### src/rtl/memory_arbiter.sv
// memory_arbiter: serialises per-CPU instruction and data cache requests onto
// a single RAM port. One request is registered at a time, the RAM is driven
// until it reports completion, and the requester is released with a one-cycle
// low pulse on its wait bit while the load buses carry the registered data.
module memory_arbiter #(
  parameter int CPUS = 2
) (
  input  logic                 CLK,
  input  logic                 nRST,
  input  logic [CPUS-1:0]      iREN,
  input  logic [CPUS*32-1:0]   iaddr,
  output logic [CPUS-1:0]      iwait,
  output logic [CPUS*32-1:0]   iload,
  input  logic [CPUS-1:0]      dREN,
  input  logic [CPUS-1:0]      dWEN,
  input  logic [CPUS*32-1:0]   daddr,
  input  logic [CPUS*32-1:0]   dstore,
  output logic [CPUS-1:0]      dwait,
  output logic [CPUS*32-1:0]   dload,
  output logic                 ramREN,
  output logic                 ramWEN,
  output logic [31:0]          ramaddr,
  output logic [31:0]          ramstore,
  input  logic [31:0]          ramload,
  input  logic [1:0]           ramstate
);

  localparam logic [1:0] ST_IDLE   = 2'd0;
  localparam logic [1:0] ST_ACCESS = 2'd1;
  localparam logic [1:0] ST_RESP   = 2'd2;

  localparam logic [1:0] RAM_ACCESS = 2'd2;
  localparam logic [1:0] RAM_ERROR  = 2'd3;

  logic [1:0]  state_q, state_d;
  logic        rr_q, rr_d;
  logic        src_cpu_q, src_cpu_d;
  logic        src_d_q, src_d_d;       // 1 = data request, 0 = instruction fetch
  logic        is_write_q, is_write_d;
  logic [31:0] addr_q, addr_d;
  logic [31:0] wdata_q, wdata_d;
  logic [31:0] rdata_q, rdata_d;

  // Requests widened to two slots so a single-CPU build never indexes past
  // its ports; the unused slot simply never requests.
  logic [1:0]  i_req, d_req, d_wr;
  logic [31:0] i_addr_x [2];
  logic [31:0] d_addr_x [2];
  logic [31:0] d_data_x [2];

  // Unpack the per-CPU request buses into fixed two-entry form.
  always_comb begin
    // NOTE: every signal assigned in a combinational block gets a default
    // first, so no path leaves it holding a value and inferring a latch.
    i_req = '0;
    d_req = '0;
    d_wr  = '0;
    for (int c = 0; c < 2; c++) begin
      i_addr_x[c] = '0;
      d_addr_x[c] = '0;
      d_data_x[c] = '0;
    end
    for (int c = 0; c < CPUS; c++) begin
      i_req[c]    = iREN[c];
      d_req[c]    = dREN[c] | dWEN[c];
      d_wr[c]     = dWEN[c];
      i_addr_x[c] = iaddr[c*32 +: 32];
      d_addr_x[c] = daddr[c*32 +: 32];
      d_data_x[c] = dstore[c*32 +: 32];
    end
  end

  logic other_cpu;
  logic grant;
  logic sel_cpu;
  logic sel_d;

  // Pick the winner: data before instruction, CPU rr before the other CPU.
  always_comb begin
    other_cpu = ~rr_q;
    grant     = 1'b1;
    sel_cpu   = rr_q;
    sel_d     = 1'b1;
    if (d_req[rr_q]) begin
      sel_cpu = rr_q;
      sel_d   = 1'b1;
    end else if (d_req[other_cpu]) begin
      sel_cpu = other_cpu;
      sel_d   = 1'b1;
    end else if (i_req[rr_q]) begin
      sel_cpu = rr_q;
      sel_d   = 1'b0;
    end else if (i_req[other_cpu]) begin
      sel_cpu = other_cpu;
      sel_d   = 1'b0;
    end else begin
      grant   = 1'b0;
    end
  end

  // Next-state logic: latch the grant in IDLE, wait out the RAM in ACCESS,
  // release the requester for one cycle in RESP.
  always_comb begin
    state_d    = state_q;
    rr_d       = rr_q;
    src_cpu_d  = src_cpu_q;
    src_d_d    = src_d_q;
    is_write_d = is_write_q;
    addr_d     = addr_q;
    wdata_d    = wdata_q;
    rdata_d    = rdata_q;
    case (state_q)
      ST_IDLE: begin
        if (grant) begin
          src_cpu_d  = sel_cpu;
          src_d_d    = sel_d;
          // A data request carrying both dREN and dWEN is treated as a write.
          is_write_d = sel_d & d_wr[sel_cpu];
          addr_d     = sel_d ? d_addr_x[sel_cpu] : i_addr_x[sel_cpu];
          wdata_d    = sel_d ? d_data_x[sel_cpu] : 32'd0;
          state_d    = ST_ACCESS;
        end
      end
      ST_ACCESS: begin
        if (ramstate == RAM_ACCESS) begin
          rdata_d = ramload;
          state_d = ST_RESP;
        end else if (ramstate == RAM_ERROR) begin
          // Drop back without a response; the still-pending request is
          // simply arbitrated again.
          state_d = ST_IDLE;
        end
      end
      ST_RESP: begin
        if (CPUS == 2) rr_d = ~rr_q;
        state_d = ST_IDLE;
      end
      default: state_d = ST_IDLE;
    endcase
  end

  // State and request latches; everything returns to a known value on reset
  // because the load buses are visible outputs straight from rdata.
  always_ff @(posedge CLK or negedge nRST) begin
    if (!nRST) begin
      state_q    <= ST_IDLE;
      rr_q       <= 1'b0;
      src_cpu_q  <= 1'b0;
      src_d_q    <= 1'b0;
      is_write_q <= 1'b0;
      addr_q     <= '0;
      wdata_q    <= '0;
      rdata_q    <= '0;
    end else begin
      // NOTE: sequential state uses non-blocking assignments so every
      // register samples the values from before this edge.
      state_q    <= state_d;
      rr_q       <= rr_d;
      src_cpu_q  <= src_cpu_d;
      src_d_q    <= src_d_d;
      is_write_q <= is_write_d;
      addr_q     <= addr_d;
      wdata_q    <= wdata_d;
      rdata_q    <= rdata_d;
    end
  end

  logic [1:0] iwait_x, dwait_x;

  // Outputs decode from registered state only, so an asynchronous reset
  // drops the RAM enables and wait pulses immediately.
  always_comb begin
    iwait_x = 2'b11;
    dwait_x = 2'b11;
    if (state_q == ST_RESP) begin
      if (src_d_q) dwait_x[src_cpu_q] = 1'b0;
      else         iwait_x[src_cpu_q] = 1'b0;
    end
    ramREN   = (state_q == ST_ACCESS) & ~is_write_q;
    ramWEN   = (state_q == ST_ACCESS) &  is_write_q;
    ramaddr  = (state_q == ST_ACCESS) ? addr_q  : 32'd0;
    ramstore = (state_q == ST_ACCESS) ? wdata_q : 32'd0;
  end

  assign iwait = iwait_x[CPUS-1:0];
  assign dwait = dwait_x[CPUS-1:0];
  assign iload = {CPUS{rdata_q}};
  assign dload = {CPUS{rdata_q}};

endmodule

### config.mk
export PLATFORM = ihp-sg13g2
export DESIGN_NAME = memory_arbiter
export DESIGN_NICKNAME = d
export VERILOG_FILES = /design/src/rtl/memory_arbiter.sv
export SDC_FILE = /design/constraint.sdc
export NUM_CORES = 1
export LEC_CHECK = 0
export BUFFER_PORTS_ARGS = -buffer_cell sg13g2_buf_2
export CORE_ASPECT_RATIO = 1.75
export CORE_MARGIN = 22
export CORE_UTILIZATION = 49
export DETAILED_ROUTE_END_ITERATION = 12
export PLACE_DENSITY = 0.88
export SLEW_MARGIN = 20
export SYNTH_ARGS = -nofsm -noshare
export SYNTH_HDL_FRONTEND = slang
export SYNTH_SLANG_ARGS = --single-unit
### constraint.sdc
create_clock -name CLK -period 2.9 [get_ports CLK]
set_clock_uncertainty 0.2 [all_clocks]
set_input_delay 0.725 -clock CLK [delete_from_list [all_inputs] [get_ports CLK]]
set_output_delay 0.725 -clock CLK [all_outputs]
set_load 0.05 [all_outputs]
==> results of run 1 <==
[through the flow]
| step | hold slack (ns) | total power, mW | setup WS, ns |
|---|---|---|---|
| final | 0.109 | 9.48 | 0.412 |
| after global routing | 0.134 | 9.85 | 0.256 |
| after CTS | 0.112 | 9.51 | 0.371 |
| after detailed placement | 0.0996 | 8.22 | 0.464 |
| after global placement | 0.0947 | 8.13 | 0.548 |
| after floorplan | 0.0685 | 7.01 | 1.10 |
[layer usage]
layer   GRT usage, %  vias up  routed length [µm]
Metal1             -     3060                   -
Metal5             0        -                  23
Metal2          29.9     2899               18200
Metal3          18.4      143               16000
Metal4         0.427        2                1140
[worst min-delay path by stage]
stage	start	to	slack, ns	cells after the start
after floorplan	rr_q	rr_q	0.07	1
after global placement	addr_q[27]	addr_q[27]	0.09	2
after detailed placement	addr_q[6]	addr_q[6]	0.1	2
after CTS	addr_q[24]	addr_q[24]	0.11	2
after global routing	addr_q[23]	addr_q[23]	0.13	2
final	addr_q[24]	addr_q[24]	0.11	2
[worst register-to-register path: cells and delay by family (launching register included)]
family / cells / stage delay, ns
AOI/OAI and AO/OA: 3 / 0.45
buffers and inverters: 3 / 0.61
DFF: 1 / 0.22
muxes: 1 / 0.19
[layout make-up]
cell class	instances	area, µm²
multi-input cells	388	4600
inverters	66	359
clock buffers	17	749
fillers	1120	7730
repair buffers	509	4490
clock inverters	10	54.4
flip-flops and latches	102	5000
[synth_stat cells (2+ instances only)]
cell type / number
buf_16: 4
a21oi_2: 2
buf_2: 12
mux2_1: 98
nand2_1: 35
a21o_1: 35
nand3_1: 2
buf_4: 6
nor2_1: 37
and2_1: 98
nor2b_1: 5
buf_8: 11
nand2b_1: 3
inv_1: 66
a21oi_1: 32
buf_1: 108
dfrbpq_1: 102
a221oi_1: 32
o21ai_1: 4
[cell families (layout without fill, tap and decap cells)]
logic type      after synthesis  after routing  synth area share [%]
buf+inv                     207            602                  15.6
simple gates                184            184                  13.6
compound gates              105            105                  11.1
flops                       102            102                  43.9
mux                          98             98                  15.6
xor+xnor                      1              1                 0.128
[flip-flops by register name, summed over array words and instances (netlist names)]
signal and count:
src_cpu_q 1, wdata_q 32, rdata_q 32, src_d_q 1
is_write_q 1, state_q 2, addr_q 32, rr_q 1
[power groups by stage]
stage	Sequential (mW)	Combinational, mW	Clock [mW]
global placement	3.14	4.98	0
finish	3.16	5.05	1.27
global route	3.22	5.30	1.33
CTS	3.16	5.07	1.28
floorplan	3.43	3.58	0
detailed placement	3.17	5.05	0
==> summary.md, run 1 <==
| Metric | Value |
|---|---|
| Placed cell count | `1065` |
| Min cycle time layout | `2.49 ns` |
| Nets@finish | `1318` |
| DIE AREA | `39100 µm²` |
| Vias in the first global route | `6121` |
| H-tree Lvls | `4` |
| Sw Ratio | `44.4%` |
| Switching power | `4.20 mW` |
| Worst-path fanout max | `8` |
| Critical Path Start Type | `flop` |
| CTS Hold Bufs | `0` |
| Final HPWL DP | `30100 µm` |
| Main synth FF type | `dfrbpq_1` |
| PortBufs | `431` |
| CTS Root Buffer Type | `buf_8` |
| Logic pwr share | `53.3%` |
| Setup violators final | `0` |
| Sequential cell area fraction in the yosys report | `43.9%` |
| Ports | `432` |
| R2R Path Start | `rr_q` |
| Post-Layout Cell Count | `1092` |
| R2R Path End | `wdata_q[15]` |
| CP Data Arrival Time | `1.56 ns` |
| Critical path class | `flop to output port` |
| Share of cells above drive strength 1 | `42.1%` |
| Post-route cell area | `15300 µm²` |
| Most frequent cell on the critical path | `buf_1` |
| Yosys cell types | `24` |
| First-pass GRT wire length | `50500 µm` |
| Synth-to-Final Area Change | `34.1%` |
| Commonest non-fill, non-tap cell in the layout | `buf_2` |
| Hold Path Class | `flop to flop` |
| Ys Warns | `1` |
| #FFs+latches synth | `102` |
| Slew at the pin closest to its max-slew limit | `0.348 ns` |
| Most frequent cells in the layout | `440 x buf_2, 102 x dfrbpq_1, 98 x and2_1, 98 x mux2_1, 76 x inv_1` |
| Congestion Overflow GR | `0` |
| Clock transition at path regs | `0.03 ns` |
| Reg power frac | `33.3%` |
| Core footprint | `23000 µm²` |
| Syn Std Cell Area | `11400 µm²` |
| Worst path depth | `5` |
| Die Wd | `159 µm` |
| Max-fanout violation count | `1` |
| Yosys top cell by area | `dfrbpq_1` |
| Crit end category | `output port` |
| Largest net degree at the start of global routing | `17` |
| Tap Count | `0` |
| Worst r2r path cells | `7` |
| Required time worst endpoint | `1.98 ns` |
| Total number of vias | `6104` |
| Post-Syn Instances | `697` |
| Setup Buffers After CTS | `0` |
| CP startpoint | `state_q[0]` |
| Final core occ | `66.4%` |
| CTS tree | `done` |
| Worst path slowest cell | `nor2b_1` |
| Drt via density | `5.59` |
| Max cap viols | `0` |
| DRC viols | `0` |
| Wirelength per Cell | `32.3 µm` |
| Crit path cell chain | `nor2b_1 > buf_1 > buf_1 > and2_1 > buf_2` |
| Failing checks | `max-fanout violations` |
| Outcome | `complete, but fails checks` |
| Max Buffers Root-to-Sink | `2` |
| Sink Count | `102` |
| Final worst path period share | `85.8%` |
| ANT nets after route | `0` |
| Synthesized net count | `931` |
| ANT cells | `0` |
| Clk pwr share | `13.3%` |
| Placed Area | `14400 µm²` |
| RSZ-0062 raised after global routing | `no` |
| Final wirelength | `35300 µm` |
| Pins Over Slew Limit | `0` |
| Crit-path max cell delay | `0.33 ns` |
| Hold Violations, Final | `0` |
| CP top delay family | `buffers and inverters` |
| Critical Path Sink | `ramaddr[12]` |
| Buf/Inv on CP | `3` |
| Worst-Skew Late Latency | `0.29 ns` |
| Internal power | `5.27 mW` |
| DRT Pass-1 Iters | `4` |
| Die Span Y | `246 µm` |
| Pwr Density | `621 nW/µm²` |
| Total negative setup slack | `0 ns` |
| Number of buffers created by CTS | `17` |
| RePlAce Congestion | `0.649` |
| Row cnt | `53` |
| Worst ir drop on vdd | `0.00762 V` |
| Leakage | `610 nW` |
| Syn avg cell area | `16.3 µm²` |
| Maximum clock frequency | `402 MHz` |
| Initial antenna violation count | `0` |
| Reg2Reg Setup Slack | `1.12 ns` |
| Largest cells by area after synthesis | `dfrbpq_1 44%, mux2_1 16%, and2_1 7.8%, buf_1 6.9%, a221oi_1 4.1%` |
| Max_slew headroom | `86.1%` |
| Yosys top cell area share | `43.9%` |
| Post-CTS sizing | `0` |
| 1st-iter DRT viols | `309` |
| Total GRT Usage | `11.8%` |
| Initial Util | `49.5%` |
(Power assumes the default switching activity.)
==> inputs of run 2 (changes only) <==
- ABC_AREA: default -> 1
- CORE_UTILIZATION: 49 -> 50
- PLACE_DENSITY: 0.88 -> 0.89
==> run 2 against run 1 <==
  * The run still ends with max-fanout violations unresolved
  * Non-clock buffer count rose by 23
  * Critical endpoint is now ramstore[17]
  * Largest cell class unchanged
  * Power fell by 1.6%
  * Synthesized area up 2.6%
  * Worst setup slack better by 0.14 ns
  * Worst hold slack worse by 0.019 ns
==> summary.md, run 2 <==
| Metric | Value |
|---|---|
| Largest net degree at the start of global routing | `17 (unchanged)` |
| 1st-iter DRT viols | `494 (+60%)` |
| Main synth FF type | `dfrbpq_1` |
| Hold Path Class | `flop to flop` |
| Setup violators final | `0 (unchanged)` |
| Wirelength per Cell | `30.4 µm (-5.9%)` |
| ANT nets after route | `0 (unchanged)` |
| Syn avg cell area | `13.7 µm² (-16%)` |
| Share of cells above drive strength 1 | `37.2% (-4.9 points)` |
| Sink Count | `102 (unchanged)` |
| Max_slew headroom | `90.2% (+4.1 points)` |
| Nets@finish | `1480 (+12%)` |
| Setup Buffers After CTS | `0 (unchanged)` |
| Maximum clock frequency | `425 MHz (+5.8%)` |
| First-pass GRT wire length | `54600 µm (+8.2%)` |
| Sequential cell area fraction in the yosys report | `42.8% (-1.1 points)` |
| ANT cells | `0 (unchanged)` |
| Ports | `432 (unchanged)` |
| Worst ir drop on vdd | `0.0107 V (+41%)` |
| CP startpoint | `state_q[0]` |
| Die Span Y | `246 µm (+0.24%)` |
| Number of buffers created by CTS | `17 (unchanged)` |
| Min cycle time layout | `2.35 ns (-0.136 ns)` |
| Clk pwr share | `13.5% (+0.2 points)` |
| Max-fanout violation count | `1 (unchanged)` |
| Tot Pwr | `9.33 mW (-1.6%)` |
| Ys Warns | `1 (unchanged)` |
| Most frequent cells in the layout | `441 x buf_2, 196 x nand3_1, 137 x nand2_1` |
| Filler instances | `1159 (+3.5%)` |
| Initial antenna violation count | `0 (unchanged)` |
| Worst-Skew Late Latency | `0.30 ns (about the same)` |
| RSZ-0062 raised after global routing | `no` |
| Outcome | `complete, but fails checks` |
| Max cap viols | `0 (unchanged)` |
| Sw Ratio | `45.7% (+1.4 points)` |
| Core footprint | `23100 µm² (+0.42%)` |
| Pins Over Slew Limit | `0 (unchanged)` |
| DIE AREA | `39300 µm² (+0.46%)` |
| Worst-path fanout max | `8 (unchanged)` |
| Placed Area | `14900 µm² (+2.9%)` |
| Final wirelength | `38200 µm (+8.1%)` |
| Metal4 WL post-DR | `1780 µm (+56%)` |
| Top layer in use | `Metal5` |
| Switching power | `4.27 mW (+1.5%)` |
| Initial Util | `50.6% (+1.1 points)` |
| CP Data Arrival Time | `1.43 ns (-0.13 ns)` |
| Row cnt | `53 (unchanged)` |
| Setup slack after layout | `0.549 ns (+0.136 ns)` |
| Max Buffers Root-to-Sink | `2 (unchanged)` |
| Commonest non-fill, non-tap cell in the layout | `buf_2` |
| Logic pwr share | `53.0% (-0.3 points)` |
| Largest registers | `addr_q: 32 flops, rdata_q: 32 flops, wdata_q: 32 flops` |
| Post-route cell area | `15700 µm² (+2.7%)` |
| Drt via density | `5.66 (+1.2%)` |
| Hold Crit Start | `addr_q[6]` |
| Tap Count | `0 (unchanged)` |
| #FFs+latches synth | `102 (unchanged)` |
| DRT Metal2 WL | `18500 µm (+1.8%)` |
| Final HPWL DP | `32600 µm (+8.3%)` |
| Congestion Overflow GR | `0 (unchanged)` |
| Total GRT Usage | `12.8% (+0.95 points)` |
| Reg power frac | `33.5% (+0.2 points)` |
| Yosys cell types | `22 (-8.3%)` |
| CTS tree | `done` |
| PortBufs | `431 (unchanged)` |
| Clock transition at path regs | `0.03 ns (about the same)` |
| DRT Pass-1 Iters | `7 (+3)` |
| Total negative setup slack | `0 ns (unchanged)` |
| Commonest cells in the netlist | `196 x nand3_1, 137 x nand2_1, 103 x buf_1` |
| R2R Path Start | `state_q[0]` |
| Syn Std Cell Area | `11700 µm² (+2.6%)` |
| Internal power | `5.06 mW (-4.1%)` |
| Post-CTS sizing | `0 (unchanged)` |
| Yosys top cell area share | `42.8% (-1.1 points)` |
| Crit end category | `output port` |
| Critical path class | `flop to output port` |
| Synthesized net count | `1084 (+16%)` |
| Pwr Density | `595 nW/µm² (-4.2%)` |
| Setup slack at placement | `0.550 ns (+0.0864 ns)` |
| Largest cells by area after synthesis | `dfrbpq_1 43%, nand3_1 15%, nand2_1 8.5%, buf_1 6.4%, mux2_1 5.0%` |
| Required time worst endpoint | `1.98 ns (about the same)` |
| Slew at the pin closest to its max-slew limit | `0.246 ns (-0.102 ns)` |
| Most instantiated library cell after synthesis | `nand3_1` |
| Critical Path Start Type | `flop` |
| Failing checks | `max-fanout violations` |
| RePlAce Congestion | `0.704 (+8.5%)` |
| Post-Syn Instances | `850 (+22%)` |
| Leakage | `576 nW (-5.5%)` |
| CTS Root Buffer Type | `buf_8` |
| H-tree Lvls | `4 (unchanged)` |
| DR WL Metal3 | `17800 µm (+11%)` |
| CTS Hold Bufs | `0 (unchanged)` |
| Yosys top cell by area | `dfrbpq_1` |
| Synth-to-Final Area Change | `34.2% (about the same)` |
| Die Wd | `160 µm (+0.21%)` |
| Total number of vias | `7093 (+16%)` |
| Final worst path period share | `81.1% (-4.7 points)` |
| Vias in the first global route | `6935 (+13%)` |
| DRC viols | `0 (unchanged)` |
| Hold Violations, Final | `0 (unchanged)` |
-- run 2: changes by cell type after synthesis, sizes merged, moves of 27 or more --
| cell | before | now |
|---|---|---|
| nand3 | 2 | 196 |
| nand2 | 35 | 140 |
| and2 | 98 | 0 |
| mux2 | 98 | 32 |
| nand2b | 3 | 64 |
| a21o | 35 | 0 |
| a21oi | 34 | 1 |
| a221oi | 32 | 0 |
| o21ai | 4 | 36 |
| nor2b | 5 | 32 |
-- run 2: path summary, 6_finish.rpt --
path                                 to  slack (ns)  depth (start not counted)
max in group asynchronous   wdata_q[13]        1.34                          4
setup / recovery           ramstore[17]        0.55                          8
hold reg to reg               addr_q[6]        0.09                          2
setup reg to reg            rdata_q[17]        1.21                          8
hold / removal                addr_q[6]        0.09                          2
min in group asynchronous    addr_q[11]        0.63                          2
-- run 2: worst max-delay path: stages, from the launching register on --
cell and delay, ns:
dfrbpq_1 0.20, inv_1 0.05, nor2_1 0.05, inv_1 0.10
buf_2 0.15, buf_1 0.13, buf_1 0.16, nor2_1 0.11
buf_2 0.17
-- run 2: area by class of cell --
class                   instances  area (µm²)  share of cell area, %
clock buffers                  17         749                   4.78
clock inverters                10        54.4                  0.347
inverters                      47         270                   1.72
multi-input cells             546        4940                   31.5
flip-flops and latches        102        5000                   31.9
repair buffers                532        4660                   29.7
-- run 2: routing by layer --
layer,global-route usage (%),vias up
Metal4,0.437,4
Metal3,20.5,284
Metal2,31.5,3267
Metal5,0,-
Metal1,-,3538
-- run 2: logic make-up after synthesis --
family	synth area share [%]
AND/OR/NAND/NOR	34.2
buffers and inverters	14.9
XOR/XNOR	0.124
AO/OA/AOI/OAI	2.97
multiplexers	4.97
flip-flops	42.8
-- run 2: metrics by stage --
| step | cells | hold slack (ns) | util, % |
|---|---|---|---|
| floorplan | 850 | 0.0682 | - |
| global placement | 1227 | 0.0799 | 64.4 |
| detailed placement | 1227 | 0.0826 | 64.4 |
| CTS | 1254 | 0.0933 | 67.9 |
| global route | 1254 | 0.106 | 67.9 |
| finish | 1254 | 0.0903 | 67.9 |
-- run 2: power by group through the flow --
stage,Combinational [mW],Sequential (mW),Clock (mW)
floorplan,3.37,3.40,0
global placement,4.86,3.10,0
detailed placement,4.93,3.13,0
CTS,4.96,3.12,1.28
global route,5.21,3.18,1.32
finish,4.94,3.12,1.26
==> inputs of run 3 (changes only) <==
- CORE_UTILIZATION: 50 -> 46
- PLACE_DENSITY: 0.89 -> 0.82
- clock period: 2.9 -> 2.4 ns (I/O delays scaled with it)
==> run 3 against run 2 <==
  * The flow still finishes with violations (max-fanout violations)
  * Register-to-register slack lost 0.59 ns
  * Non-clock buffer count is 16 higher
  * First-iteration DRC count down 16%
  * Sequential power is 21% higher
  * Global-route usage decreased by 1.2 points
  * Utilization down 4.5 points
  * Power rose by 21%
  * Routed wire length shrank 1.9%
  * Clock power up 21%
  * Combinational power grew 22%
  * Flip-flop and latch count unchanged
  * Worst hold slack hardly changed
  * Critical endpoint is now ramstore[10]
  * Highest routed layer unchanged
==> summary.md, run 3 (synthesis gave the netlist of run 2 again) <==
| Metric | Value |
|---|---|
| Pwr Density | `714 nW/µm² (+20%)` |
| Largest net degree at the start of global routing | `17 (unchanged)` |
| Wirelength per Cell | `29.5 µm (-3.1%)` |
| Tap Count | `0 (unchanged)` |
| Post-CTS sizing | `0 (unchanged)` |
| Max cap viols | `0 (unchanged)` |
| Die Span Y | `255 µm (+3.5%)` |
| Worst-path fanout max | `8 (unchanged)` |
| Reg2Reg Setup Slack | `0.62 ns (-0.59 ns)` |
| Worst ir drop on vdd | `0.0180 V (+68%)` |
| Required time worst endpoint | `1.60 ns (-0.38 ns)` |
| Min cycle time layout | `2.10 ns` |
| Share of cells above drive strength 1 | `36.8% (-0.47 points)` |
| Nets@finish | `1496 (+1.1%)` |
| Vias in the first global route | `6866 (-0.99%)` |
| Final wirelength | `37400 µm (-1.9%)` |
| Final HPWL DP | `32300 µm (-0.91%)` |
| Clock transition at path regs | `0.03 ns (about the same)` |
| Setup violators final | `0 (unchanged)` |
| Setup Buffers After CTS | `0 (unchanged)` |
| Final core occ | `63.4% (-4.5 points)` |
| Crit-path max cell delay | `0.18 ns (-0.02 ns)` |
| Congestion Overflow GR | `0 (unchanged)` |
| Worst path slowest cell | `dfrbpq_1` |
| Ports | `432 (unchanged)` |
| Number of buffers created by CTS | `17 (unchanged)` |
| ANT cells | `0 (unchanged)` |
| DRC viols | `0 (unchanged)` |
| Drt via density | `5.36 (-5.2%)` |
| Slew at the pin closest to its max-slew limit | `0.233 ns (-0.0134 ns)` |
| Failing checks | `max-fanout violations` |
| CTS tree | `done` |
| CTS Root Buffer Type | `buf_8` |
| Initial Util | `46.8% (-3.8 points)` |
| Crit end category | `output port` |
| Crit path cell chain | `inv_1 > nor2_1 > inv_1 > buf_2 > buf_1 > nor2_1 > buf_2` |
| Synth-to-Final Area Change | `35.5%` |
| Total negative setup slack | `0 ns (unchanged)` |
| H-tree Lvls | `4 (unchanged)` |
| RePlAce Congestion | `0.650 (-7.6%)` |
| Total number of vias | `6813 (-3.9%)` |
| Initial antenna violation count | `0 (unchanged)` |
| Outcome | `complete, but fails checks` |
| Sink Count | `102 (unchanged)` |
| ANT nets after route | `0 (unchanged)` |
| Max-fanout violation count | `1 (unchanged)` |
| Hold Path Class | `flop to flop` |
| PortBufs | `431 (unchanged)` |
| Largest registers | `addr_q: 32 flops, rdata_q: 32 flops, wdata_q: 32 flops` |
| Pins Over Slew Limit | `0 (unchanged)` |
| CTS Hold Bufs | `0 (unchanged)` |
| Core footprint | `24900 µm² (+8.1%)` |
| Maximum clock frequency | `476 MHz` |
| Final worst path period share | `87.5%` |
| Commonest non-fill, non-tap cell in the layout | `buf_2` |
| Most frequent cells in the layout | `438 x buf_2, 196 x nand3_1, 137 x nand2_1` |
| CP Data Arrival Time | `1.30 ns (-0.13 ns)` |
| Post-route cell area | `15800 µm² (+0.96%)` |
| RSZ-0062 raised after global routing | `no` |
| Row cnt | `55 (+3.8%)` |
| Critical Path Start Type | `flop` |
| Critical path class | `flop to output port` |
| Filler instances | `1348 (+16%)` |
| Hold Violations, Final | `0 (unchanged)` |
| Die Wd | `164 µm (+3.1%)` |
| Placed Area | `15000 µm² (+1.0%)` |
| Max Buffers Root-to-Sink | `2 (unchanged)` |
| DIE AREA | `41900 µm² (+6.7%)` |
| Area of the multi-input gates | `4940 µm² (unchanged)` |
| Max_slew headroom | `90.7% (+0.54 points)` |
| DRT Pass-1 Iters | `5 (-2)` |
| 1st-iter DRT viols | `417 (-16%)` |
| First-pass GRT wire length | `52700 µm (-3.6%)` |
| Worst-Skew Late Latency | `0.29 ns (about the same)` |
| Total GRT Usage | `11.5% (-1.2 points)` |
| Leakage | `679 nW (+18%)` |
| Register area | `5000 µm² (unchanged)` |
[run 3: cell types whose count changed in the layout (fill, tap and decap cells not counted), sizes merged]
| cell | previous run | this run |
|---|---|---|
| buf | 549 | 565 |
[run 3: metal layers]
metal   track usage [%]  wire length (µm)  vias up
Metal4           0.0537               886        4
Metal1                -                 -     3577
Metal3             19.0             18100      156
Metal2             28.0             18400     3076
Metal5                0                18        -
[run 3: path summary, 6_finish.rpt]
kind	cells after the start	startpoint	to
setup / recovery	7	state_q[0]	ramstore[10]
hold / removal	2	addr_q[7]	addr_q[7]
setup reg to reg	9	state_q[0]	rdata_q[13]
hold reg to reg	2	addr_q[7]	addr_q[7]
max in group asynchronous	4	nRST	wdata_q[25]
min in group asynchronous	1	nRST	addr_q[1]
[run 3: through the flow]
stage	power (mW)	std cells	hold slack, ns	setup WS, ns
final	11.3	1270	0.0899	0.299
after floorplan	8.18	850	0.0682	0.662
after global placement	9.71	1243	0.0800	0.358
after global routing	11.8	1270	0.103	0.142
after detailed placement	9.80	1243	0.0836	0.264
after CTS	11.4	1270	0.0934	0.238
[run 3: layout make-up]
class	instances	area share, %
Timing Repair Buffer	548	30.4
Multi-Input combinational cell	546	31.2
Clock buffer	17	4.74
Clock inverter	10	0.344
Sequential cell	102	31.6
Inverter	47	1.71
[run 3: report_power, final]
| part | internal (mW) | switching, mW |
|---|---|---|
| registers | 3.43 | 0.337 |
| logic | 1.72 | 4.29 |
| clock network | 1.01 | 0.511 |
[run 3: worst max-delay path, delay by kind of cell (launching register included)]
kind                   cells  cell delay, ns
flip-flops                 1            0.18
AND/OR/NAND/NOR            2            0.13
buffers and inverters      5            0.69
